<file path="config.mk">
export PLATFORM = asap7
export DESIGN_NAME = cpu_control_unit
export DESIGN_NICKNAME = d
export VERILOG_FILES = /design/src/rtl/cpu_control_unit.sv
export SDC_FILE = /design/constraint.sdc
export NUM_CORES = 1
export LEC_CHECK = 0
export ABC_AREA = 1
export BUFFER_PORTS_ARGS = -buffer_cell BUFx2_ASAP7_75t_R
export CAP_MARGIN = 20
export CORE_MARGIN = 1.5
export CORE_UTILIZATION = 23
export CORNER = TC
export DETAILED_ROUTE_END_ITERATION = 8
export GPL_ROUTABILITY_DRIVEN = 0
export PLACE_DENSITY = 0.48
export SLEW_MARGIN = 20
export SYNTH_ARGS = -nofsm -noshare
export SYNTH_HDL_FRONTEND = slang
export SYNTH_SLANG_ARGS = --single-unit
</file>
<file path="constraint.sdc">
# times in ps, capacitances in fF
create_clock -name clk -period 310 [get_ports clk]
set_input_delay 15.5 -clock clk [delete_from_list [all_inputs] [get_ports clk]]
set_output_delay 15.5 -clock clk [all_outputs]
set_load 5 [all_outputs]
</file>
<file path="src/rtl/cpu_control_unit.sv">
// cpu_control_unit: multi-cycle fetch/decode/execute sequencer for the 8-bit CPU.
// Each instruction is an opcode byte (high nibble = opcode) and, for opcodes
// 1-A, an operand byte. This block owns the instruction register, the operand
// latch and the saved zero flag. It drives every datapath strobe.
//
// Ports:
//   clk              system clock, rising edge
//   reset            asynchronous reset, active low
//   run              advance from FETCH_OP when high; ignored in every other state
//   mem_data         memory read data for the selected address (combinational)
//   zero_flag        ALU zero output for the current alu_op
//   pc_load          load PC from operand
//   pc_increment     PC += 1
//   addr_sel         memory address source: 0 = PC, 1 = operand
//   operand          latched operand byte
//   mem_write_enable write accumulator to mem[operand]
//   acc_load         load accumulator from the ALU result
//   alu_op           ALU operation, 0 outside EXECUTE
//   halted           high while in HALT
//   illegal          one-cycle pulse in DECODE for opcodes B-E
//   state            FSM state, for debug
module cpu_control_unit #(
  parameter bit         HALT_ON_ILLEGAL = 1'b0,
  parameter logic [3:0] ALU_PASS_B      = 4'h5
) (
  input  logic       clk,
  input  logic       reset,
  input  logic       run,
  input  logic [7:0] mem_data,
  input  logic       zero_flag,
  output logic       pc_load,
  output logic       pc_increment,
  output logic       addr_sel,
  output logic [7:0] operand,
  output logic       mem_write_enable,
  output logic       acc_load,
  output logic [3:0] alu_op,
  output logic       halted,
  output logic       illegal,
  output logic [2:0] state
);

  typedef enum logic [2:0] {
    FETCH_OP  = 3'd0,
    DECODE    = 3'd1,
    FETCH_ARG = 3'd2,
    EXECUTE   = 3'd3,
    HALT      = 3'd4
  } state_t;

  state_t     st;
  logic [3:0] ir;     // only the opcode nibble of the first byte is needed
  logic       z_reg;
  logic       ir_illegal;

  assign ir_illegal = (ir >= 4'hB) && (ir <= 4'hE);
  assign state      = st;

  always_ff @(posedge clk or negedge reset) begin
    if (!reset) begin
      st      <= FETCH_OP;
      ir      <= 4'h0;
      operand <= 8'h00;
      z_reg   <= 1'b0;
    end else begin
      if (acc_load) z_reg <= zero_flag;
      case (st)
        FETCH_OP: if (run) begin
          ir <= mem_data[7:4];
          st <= DECODE;
        end
        DECODE: begin
          if (ir == 4'h0)      st <= FETCH_OP;
          else if (ir == 4'hF) st <= HALT;
          else if (ir_illegal) st <= HALT_ON_ILLEGAL ? HALT : FETCH_OP;
          else                 st <= FETCH_ARG;
        end
        FETCH_ARG: begin
          operand <= mem_data;
          st      <= EXECUTE;
        end
        EXECUTE: st <= FETCH_OP;
        HALT:    st <= HALT;
        default: st <= FETCH_OP;
      endcase
    end
  end

  // Strobes are decoded from state + ir. The FETCH_OP increment also follows
  // run. Everything is qualified by reset so that the outputs drop the moment
  // reset asserts. This matters because FETCH_OP would otherwise still show
  // pc_increment while run is high.
  always_comb begin
    pc_load          = 1'b0;
    pc_increment     = 1'b0;
    addr_sel         = 1'b0;
    mem_write_enable = 1'b0;
    acc_load         = 1'b0;
    alu_op           = 4'h0;
    illegal          = 1'b0;
    halted           = 1'b0;
    if (reset) begin
      case (st)
        FETCH_OP:  pc_increment = run;
        DECODE:    illegal      = ir_illegal;
        FETCH_ARG: pc_increment = 1'b1;
        EXECUTE: begin
          addr_sel = 1'b1;
          case (ir)
            4'h1: begin alu_op = ALU_PASS_B; acc_load = 1'b1; end
            4'h2: mem_write_enable = 1'b1;
            4'h3: begin alu_op = 4'h0; acc_load = 1'b1; end
            4'h4: begin alu_op = 4'h1; acc_load = 1'b1; end
            4'h5: begin alu_op = 4'h2; acc_load = 1'b1; end
            4'h6: begin alu_op = 4'h3; acc_load = 1'b1; end
            4'h7: begin alu_op = 4'h4; acc_load = 1'b1; end
            4'h8: pc_load = 1'b1;
            4'h9: pc_load = z_reg;
            4'hA: pc_load = !z_reg;
            default: ;
          endcase
        end
        HALT:    halted = 1'b1;
        default: ;
      endcase
    end
  end

endmodule

</file>
# Yosys cells after proc, flatten, opt, wreduce, memory -nomap -nowiden
# Cells that the tools add are included.
[totals] register_bits=16 inputBits=12 word_cells=53
[op_classes] magnitude_cmp=2 eq_ne=16 muxes=25 reduce_logical=6
[ops] operator="4-bit by 3-bit == test with 1-bit output, second input constant" count=4
[ops] operator="4-bit == test, second input constant" count=4
[ops] operator="1-bit two-way mux" count=15
[ops] operator="3-bit two-way mux" count=5
[ops] operator="3-bit one-hot mux with 5 select lines" count=1
[ops] operator="3-bit one-hot mux with 4 select lines" count=1
[ops] operator="4-bit by 2-bit == test with 1-bit output, second input constant" count=2
[ops] operator="3-bit by 2-bit == test with 1-bit output, second input constant" count=2
[ops] operator="6-bit OR reduction" count=1
[ops] operator="4-bit by 1-bit == test with 1-bit output, second input constant" count=1
[ops] operator="4-bit greater-or-equal comparator, second input constant" count=1
[ops] operator="4-bit less-or-equal comparator, second input constant" count=1
[ops] operator="4-bit zero test" count=1
[ops] operator="3-bit by 1-bit == test with 1-bit output, second input constant" count=1
[ops] operator="3-bit == test, second input constant" count=1
[ops] operator="3-bit zero test" count=1
[ops] operator="1-bit one-hot mux with 3 select lines" count=1
[ops] operator="2-bit two-way mux" count=1
[ops] operator="2-bit != test, second input constant" count=1
[ops] operator="1-bit one-hot mux with 2 select lines" count=1
[ops] operator="2-bit AND reduction" count=1
[ops] operator="1-bit logical AND" count=1
[ops] operator="1-bit zero test" count=1

# Longest topological paths before layout
# Gate-level depths: netlist (run 1).
[logic_depth] depth_word=6 ltp_mapped=5 ltp_nobuf=5

# Least setup slack after synthesis (run 1)
# OpenSTA, ideal clock, no wires.
[synth_path] path_type="register to output" from="reg st[0], in the netlist state[0]" to="out pc_increment" arrival_time_ps=197.2 required_time_ps=294.5 slack_ps=97.3 stages_incl_launch_ff=5 cell_sequence="DFFASRHQNx1 NAND2x2 NOR2x2 INVx1 AOI21x1"
[synth_via] elab_chain_len=3
[synth_lines] item="start, declared" line="51" rtl="state_t st;"
[synth_lines] item="start signal, assigned" line="75" rtl="else if (ir_illegal) st <= HALT_ON_ILLEGAL ? HALT : FETCH_OP;"
[synth_lines] item="3-bit by 2-bit == test with 1-bit output / 3-bit zero test (equally long branches)" line="103" rtl="case (st)"
[synth_lines] item="1-bit one-hot mux with 2 select lines *" line="103"
[synth_lines] item="1-bit two-way mux *" line="102" rtl="if (reset) begin"
[synth_lines] item="end, declared" line="32" rtl="output logic pc_increment,"
# Mark *: on every way between the ends. The rest lies on a longest branch, timed or not.

# Worst setup path in the final report (run 1)
# Same ends and word-level chain as after synthesis.

==> results.json, run 1 <==
{
  "clockRootBuffer": "BUFx2",
  "maxCapViolCount": 0,
  "synth_top_cell_area_share": 0.411,
  "power.leakage_nw": 12.7,
  "status": "finished, final reports clean",
  "dieArea_sq_um": 121,
  "stdcell_count": 231,
  "slew_violations": 0,
  "grt_pass1_wl_um": 519,
  "synth-seq-cells": 16,
  "clk_path_buf_depth": 2,
  "antenna_cells": 0,
  "die_h_um": 11.0,
  "rsz0062_at_grt": "false",
  "async_flop_share": 1.00,
  "r2r_start": "state[0]",
  "finClkSkew_ps": 3.80,
  "top_register": "operand",
  "netlist-cell-type-count": 22,
  "ys_top_cells_by_count": "NOR2x1 (25), INVx1 (18), DFFASRHQNx1 (16), AO21x1 (9)",
  "cp_data_arrival_time_ps": 259,
  "ys.warnings.count": 1,
  "worstSetupPathType": "reg2out",
  "post_drt_wl_per_cell_um": 1.35,
  "grt.total_usage": 0.0325,
  "path_max_fanout": 6,
  "cts_hold_buf": 11,
  "nFillCells": 307,
  "num_rows": 29,
  "numCtsBuffers": 3,
  "wirelength_um": 312,
  "syn_inst": 115,
  "fmax_mhz": 3650,
  "clkTransAtPathRegs_ps": 28,
  "hold_violations": 0,
  "firstDrtPassIters": 2,
  "fp.dieW_um": 11.0,
  "powerDensity_nw_per_um2": 20500,
  "fin_crit_sh": 0.885,
  "hp-start": "run",
  "ys_seq_area_frac": 0.411,
  "drt_iter0_markers": 22,
  "synth_top_cell_by_area": "DFFASRHQNx1",
  "finalCriticalPeriod_ps": 274,
  "cts_tree": "done",
  "grt_max_degree": 17,
  "clk_latency_ps": 43,
  "irDropWorstVdd_v": 0.00265,
  "cts_resized": 0,
  "core_area_sq_um": 62.6,
  "synth_most_common_cell": "NOR2x1",
  "syn_area_sq_um": 14.7,
  "overflow": 0,
  "syn_to_final_growth_pct": 35.9,
  "htree_levels": 1,
  "slew_headroom": 0.769,
  "initial_core_util": 0.236,
  "tightest_slew_ps": 74.0,
  "layout-drive-gt1-share": 0.364,
  "ys.flop_type": "DFFASRHQNx1",
  "cts_setup_buffers": 0,
  "finalSetupViolCount": 0,
  "ios": 34,
  "hold_class": "in2reg",
  "largest_reg_flops": 8,
  "hpwl_um": 256,
  "drc": 0,
  "fin_setup_tns_ps": 0,
  "end_kind": "output pin",
  "ant_nets": 0,
  "synthTopCellsByArea": "DFFASRHQNx1 (41%), NOR2x1 (15%), AOI21x1 (6.3%)",
  "num_vias": 1079,
  "grt_pass1_vias": 1096,
  "cts.sinks": 16,
  "syn_avg_cell_area_sq_um": 0.128,
  "io_buffers": 32,
  "critPathRequiredTime_ps": 295,
  "worstSetupStartpointType": "register",
  "startpoint": "state[0]",
  "place_inst": 217,
  "nets": 187,
  "viasPerCell": 4.67
}
[kinds of logic after synthesis]
| group | count (synthesis) | share of synthesized area |
|---|---|---|
| AO/OA/AOI/OAI | 23 | 0.160 |
| buffers and inverters | 24 | 0.0959 |
| flip-flops | 16 | 0.411 |
| other | 2 | 0.00593 |
| AND/OR/NAND/NOR | 50 | 0.326 |
[cell type report]
cell class / count / area [sq um] / share of cell area
Multi-Input combinational cell: 73 / 7.17 / 0.358
Sequential cell: 16 / 6.07 / 0.303
Timing Repair Buffer: 44 / 3.22 / 0.161
Tap cell: 58 / 1.69 / 0.0844
Inverter: 20 / 0.919 / 0.0459
Tie cell: 17 / 0.744 / 0.0371
Clock buffer: 3 / 0.219 / 0.0109
[where the power goes]
group	switching [mW]	leakage [nW]	internal [mW]
Sequential	0.0356	2.75	0.102
Clock	0.0183	0.205	0.0101
Combinational	0.153	9.73	0.0922
Total	0.207	12.7	0.204
[path summary, 6_finish.rpt]
| kind | end | slack [ps] | depth (start not counted) |
|---|---|---|---|
| setup / recovery | pc_increment | 36 | 5 |
| hold / removal | ir[1] | 4 | 3 |
| setup reg to reg | operand[5] | 87 | 5 |
| hold reg to reg | z_reg | 75 | 3 |
| max in group asynchronous | ir[2] | 267 | 3 |
| min in group asynchronous | operand[1] | 15 | 3 |
[critical path, cell delays in order, from the launching register on]
cell and delay (ps):
DFFASRHQNx1 85, NAND2x2 32, NOR2x2 26, NAND2x2 28, AOI21x1 14, BUFx2 29
[per-layer routing]
metal | vias up | wire, um | track usage
M6 | 0 | 0 | 0
M4 | 12 | 28 | 0.0187
M3 | 49 | 135 | 0.0577
M7 | - | 0 | 0
M5 | 0 | 4 | 0.00747
M2 | 570 | 144 | 0.0750
M1 | 448 | - | -
[metrics by stage]
stage	cell area [sq um]	power (mW)	setup slack [ps]	hold slack, ps	util
3_5_place_dp	19.0	0.385	87.2	29.9	0.304
6_report	20.0	0.411	35.7	4.21	0.320
5_1_grt	20.0	0.430	25.8	1.45	0.320
3_3_place_gp	19.0	0.383	90.9	29.9	0.304
4_1_cts	20.0	0.415	34.0	3.15	0.320
2_1_floorplan	15.4	0.345	97.3	-5.66	-
[placed cells by master (no fill, tap or decap), types with 2 or more instances in the layout]
master,count
AND2x2,5
AND3x1,5
AO21x1,9
AO21x2,2
AOI21x1,8
BUFx2,46
DFFASRHQNx1,16
INVx1,18
NAND2x1,8
NAND2x2,2
NOR2x1,25
NOR2x2,3
OA21x2,2
OAI21x1,2
TIEHIx1,16
No activity file was read; power rests on OpenSTA's default activity.
==> run 2, diff against run 1 <==
- CORE_UTILIZATION: 23 -> 52
- PLACE_DENSITY: 0.48 -> 0.86
- clock period: 310 -> 300 ps (I/O delays scaled with it)
==> run 2 against run 1 <==
Compared with the run above: routed wire length fell by 6.1%; core utilization rose by 40 points; hold slack improved by 0.97 ps; register-to-register slack got worse by 8 ps; count of clock-buffer cells in the layout rose by 1; setup slack got worse by 8.5 ps; die area fell by 43%; critical path depth did not move; critical path type unchanged.
==> results.json, run 2 (synthesis results as in run 1) <==
{
  "pre_cts_slack_ps": 79.8,
  "whs_ps": 5.18,
  "clkTransAtPathRegs_ps": 28,
  "r2r_slack_ps": 79,
  "clkPwrFrac": 0.093,
  "htree_levels": 1,
  "slew_headroom": 0.785,
  "top_register": "operand",
  "core_area_sq_um": 27.1,
  "layout-drive-gt1-share": 0.368,
  "dieArea_sq_um": 69.3,
  "hold_path_end": "operand[1]",
  "finalCriticalPeriod_ps": 273,
  "num_rows": 19,
  "fin_setup_tns_ps": 0,
  "rsz0062_at_grt": "false",
  "setup_ws_ps": 27.2,
  "syn_to_final_growth_pct": 33.1,
  "die_h_um": 8.32,
  "overflow": 0,
  "status": "finished, final reports clean",
  "crit_family": "simple AND/OR/NAND/NOR gates",
  "irDropWorstVdd_v": 0.0107,
  "power.leakage_nw": 12.9,
  "drc": 0,
  "grt_pass1_wl_um": 485,
  "final_common_cell": "BUFx2",
  "grt_max_degree": 17,
  "io_buffers": 32,
  "worstHoldPathCells": 3,
  "critPathMostFrequentCell": "NAND2x2",
  "largest_reg_flops": 8,
  "switchingPower_uw": 215,
  "r2r_end": "operand[6]",
  "clk_latency_ps": 43,
  "cts.sinks": 16,
  "worstSetupStartpointType": "register",
  "finClkSkew_ps": 3.58,
  "final_cell_mix": "BUFx2 (46), NOR2x1 (25), INVx1 (18), DFFASRHQNx1 (16), TIEHIx1 (16)",
  "worstPathCellList": "NAND2x2, NOR2x2, NAND2x2, AOI21x1, BUFx2",
  "firstDrtPassIters": 2,
  "cts_resized": 0,
  "wirelength_um": 293,
  "ios": 34,
  "slew_violations": 0,
  "worstSetupPathType": "reg2out",
  "hold_class": "in2reg",
  "worst-path-buf-inv": 1,
  "clk_path_buf_depth": 2,
  "grt_pass1_vias": 1122,
  "numCtsBuffers": 3,
  "ant_nets": 0,
  "internal-power_uw": 222,
  "placed_area_sq_um": 18.4,
  "critPathRequiredTime_ps": 285,
  "cts_tree": "done",
  "drt_iter0_markers": 20,
  "cpPeakStageDelay_ps": 84,
  "end_kind": "output pin",
  "initial_core_util": 0.543,
  "grt.total_usage": 0.0545,
  "design_area_sq_um": 19.6,
  "hpwl_um": 238,
  "cp_data_arrival_time_ps": 258,
  "nFillCells": 146,
  "fp.dieW_um": 8.32,
  "comb_power_share": 0.585,
  "tightest_slew_ps": 68.9,
  "hp-start": "mem_data[1]",
  "crit_slowest_cell": "DFFASRHQNx1",
  "path_max_fanout": 6,
  "r2r_start": "state[0]",
  "num_vias": 1124,
  "seq_power_share": 0.323,
  "swShare": 0.493,
  "post_drt_wl_per_cell_um": 1.38,
  "fin_crit_sh": 0.909,
  "worstRegToRegCells": 5,
  "fmax_mhz": 3670,
  "antenna_cells": 0,
  "maxCapViolCount": 0,
  "nets": 187,
  "fin_util": 0.723,
  "powerDensity_nw_per_um2": 22300,
  "viasPerCell": 5.30,
  "hold_violations": 0,
  "clockRootBuffer": "BUFx2",
  "cts_setup_buffers": 0,
  "finalSetupViolCount": 0
}
-- run 2: changes by cell type in the layout (fill, tap and decap cells not counted), sizes merged --
cell  previous run  this run
BUF             47        48
-- run 2: metrics by stage --
stage	total power, mW	cells
floorplan	0.357	130
global placement	0.392	197
detailed placement	0.397	197
CTS	0.439	212
global route	0.454	212
finish	0.437	212
-- run 2: cell type report --
cell class	count	area [sq um]	area share
multi-input cells	73	7.17	0.366
flip-flops and latches	16	6.07	0.309
repair buffers	44	3.22	0.164
well taps	38	1.11	0.0565
inverters	20	0.919	0.0468
tie cells	17	0.744	0.0379
clock buffers	4	0.394	0.0201
-- run 2: worst max path at each step --
stage,from,end,slack [ps],cells past startpoint
after detailed placement,state[0],pc_increment,80,5
after CTS,state[0],pc_increment,26,5
final,state[0],pc_increment,27,5
after floorplan,state[0],pc_increment,88,4
after global placement,ir[1],illegal,83,5
after global routing,state[0],pc_increment,18,5
-- run 2: per-layer routing --
layer  global-route usage  vias to the layer above  wire length, um
M3                  0.113                       72              140
M4                 0.0216                       25               30
M6                      0                        0                0
M7                      0                        -                0
M5                 0.0311                        0               29
M1                      -                      449                -
M2                  0.101                      578               93
-- run 2: power groups by stage --
stage	Combinational, mW	Sequential [mW]	Clock, mW
6_report	0.255	0.141	0.0406
3_5_place_dp	0.254	0.143	0
2_1_floorplan	0.221	0.136	0
4_1_cts	0.257	0.141	0.0413
3_3_place_gp	0.250	0.142	0
5_1_grt	0.267	0.143	0.0433
-- run 2: repair_timing --
item	in CTS	in global routing
setup endpoints to repair	0	0
endpoints found under the hold margin	29	0
hold buffers	11	0
-- run 2: tightest hold or removal path: stages --
cell and delay, ps:
BUFx2 15, BUFx2 17, AO21x1 20
==> run 3, diff against run 2 <==
- CORE_UTILIZATION: 52 -> 50
- PLACE_DENSITY: 0.86 -> 0.83
==> run 3 against run 2 <==
Compared with the run above: first-iteration DRC count increased by 70%; setup slack improved by 1.7 ps; cell count decreased by 0.47%; highest routed layer unchanged.
==> results.json, run 3 (synthesis results as in run 1) <==
{
  "worstPathCellList": "NOR2x1, AO21x1, NAND2x1, NOR2x1, BUFx2",
  "firstDrtPassIters": 3,
  "nets": 187,
  "drt_iter0_markers": 34,
  "nFillCells": 150,
  "critPathMostFrequentCell": "NOR2x1",
  "cts_tree": "done",
  "grtUsagem2": 0.103,
  "critPathRequiredTime_ps": 285,
  "pre_cts_slack_ps": 79.1,
  "die_h_um": 8.43,
  "slew_violations": 0,
  "power.total_uw": 425,
  "grt_max_degree": 17,
  "worstSetupPathType": "reg2out",
  "overflow": 0,
  "tightest_slew_ps": 67.7,
  "slew_headroom": 0.788,
  "final_cell_mix": "BUFx2 (46), NOR2x1 (25), INVx1 (18), DFFASRHQNx1 (16), TIEHIx1 (16)",
  "placed_area_sq_um": 18.4,
  "worstSetupStartpointType": "register",
  "finalCriticalPeriod_ps": 271,
  "wirelength_um": 284,
  "cpPeakStageDelay_ps": 85,
  "largest_reg_flops": 8,
  "layout-drive-gt1-share": 0.364,
  "initial_core_util": 0.532,
  "grtUsagem3": 0.109,
  "dieArea_sq_um": 71.0,
  "irDropWorstVdd_v": 0.0129,
  "fmax_mhz": 3690,
  "clk_latency_ps": 42,
  "drc": 0,
  "r2r_start": "state[2]",
  "grt_pass1_wl_um": 473,
  "core_area_sq_um": 27.7,
  "power.leakage_nw": 12.7,
  "antenna_cells": 0,
  "viasPerCell": 5.19,
  "startpoint": "ir[1]",
  "top_register": "operand",
  "whs_ps": 6.15,
  "io_buffers": 32,
  "status": "finished, final reports clean",
  "hp-start": "run",
  "cts.sinks": 16,
  "finClkSkew_ps": 2.93,
  "hold_class": "in2reg",
  "post_drt_wl_per_cell_um": 1.35,
  "fp.dieW_um": 8.43,
  "powerDensity_nw_per_um2": 21900,
  "cts_setup_buffers": 0,
  "m4WireLength_um": 30,
  "ant_nets": 0,
  "cp_data_arrival_time_ps": 256,
  "final_common_cell": "BUFx2",
  "hpwl_um": 238,
  "syn_to_final_growth_pct": 32.0,
  "design_area_sq_um": 19.4,
  "r2r_slack_ps": 79,
  "path_max_fanout": 6,
  "wl_m3_um": 144,
  "fin_setup_tns_ps": 0,
  "m2Wirelength_um": 88,
  "fin_crit_sh": 0.904,
  "htree_levels": 1,
  "end_kind": "output pin",
  "ios": 34,
  "grt_pass1_vias": 1136,
  "clk_path_buf_depth": 2,
  "clockRootBuffer": "BUFx2",
  "grt.total_usage": 0.0508,
  "crit_slowest_cell": "DFFASRHQNx1",
  "setup_ws_ps": 28.9,
  "finalSetupViolCount": 0,
  "hold_violations": 0,
  "num_rows": 19,
  "top_usage_layer": "M3",
  "num_vias": 1096,
  "rsz0062_at_grt": "false",
  "maxCapViolCount": 0,
  "numCtsBuffers": 3,
  "clkTransAtPathRegs_ps": 26,
  "use_m4": 0.0189
}
run 3: cell types whose count changed in the layout (fill, tap and decap cells not counted):
| cell | change |
|---|---|
| BUFx8 | -1 |
run 3: path summary, 6_finish.rpt:
| path | end | cells past startpoint |
|---|---|---|
| min in group asynchronous | operand[1] | 3 |
| min | ir[3] | 3 |
| min reg2reg | z_reg | 3 |
| max in group asynchronous | ir[3] | 3 |
| max | illegal | 5 |
| max reg2reg | operand[4] | 5 |
run 3: worst max-delay path, delay by kind of cell (launching register included):
family / cells / cell delay, ps
and+or+nand+nor: 3 / 63
AOI/OAI and AO/OA: 1 / 37
buffers and inverters: 1 / 28
DFF: 1 / 85
run 3: layer usage:
layer  part of all wire  vias to the layer above
M7                    0                        -
M6                    0                        0
M5                0.074                        0
M4                 0.11                       23
M3                 0.51                       63
M2                 0.31                      562
M1                    -                      448
run 3: where the power goes:
part / internal (mW) / switching (mW)
clock network: 0.0104 / 0.0179
logic: 0.0954 / 0.160
registers: 0.105 / 0.0362
total: 0.211 / 0.214
run 3: repair_timing:
item,4_1_cts,5_1_grt
hold endpoints to repair,29,0
gates resized for setup,0,0
hold buffers,11,0
run 3: per-stage QoR:
step                 util  instances
global route        0.702        211
CTS                 0.702        211
floorplan               -        130
global placement    0.665        197
detailed placement  0.665        197
finish              0.702        211
run 3: area by class of cell:
class / instances / area, sq um / share of cell area
well taps: 38 / 1.11 / 0.0570
tie cells: 17 / 0.744 / 0.0382
multi-input cells: 73 / 7.17 / 0.369
flip-flops and latches: 16 / 6.07 / 0.312
clock buffers: 3 / 0.219 / 0.0112
inverters: 20 / 0.919 / 0.0472
repair buffers: 44 / 3.22 / 0.166
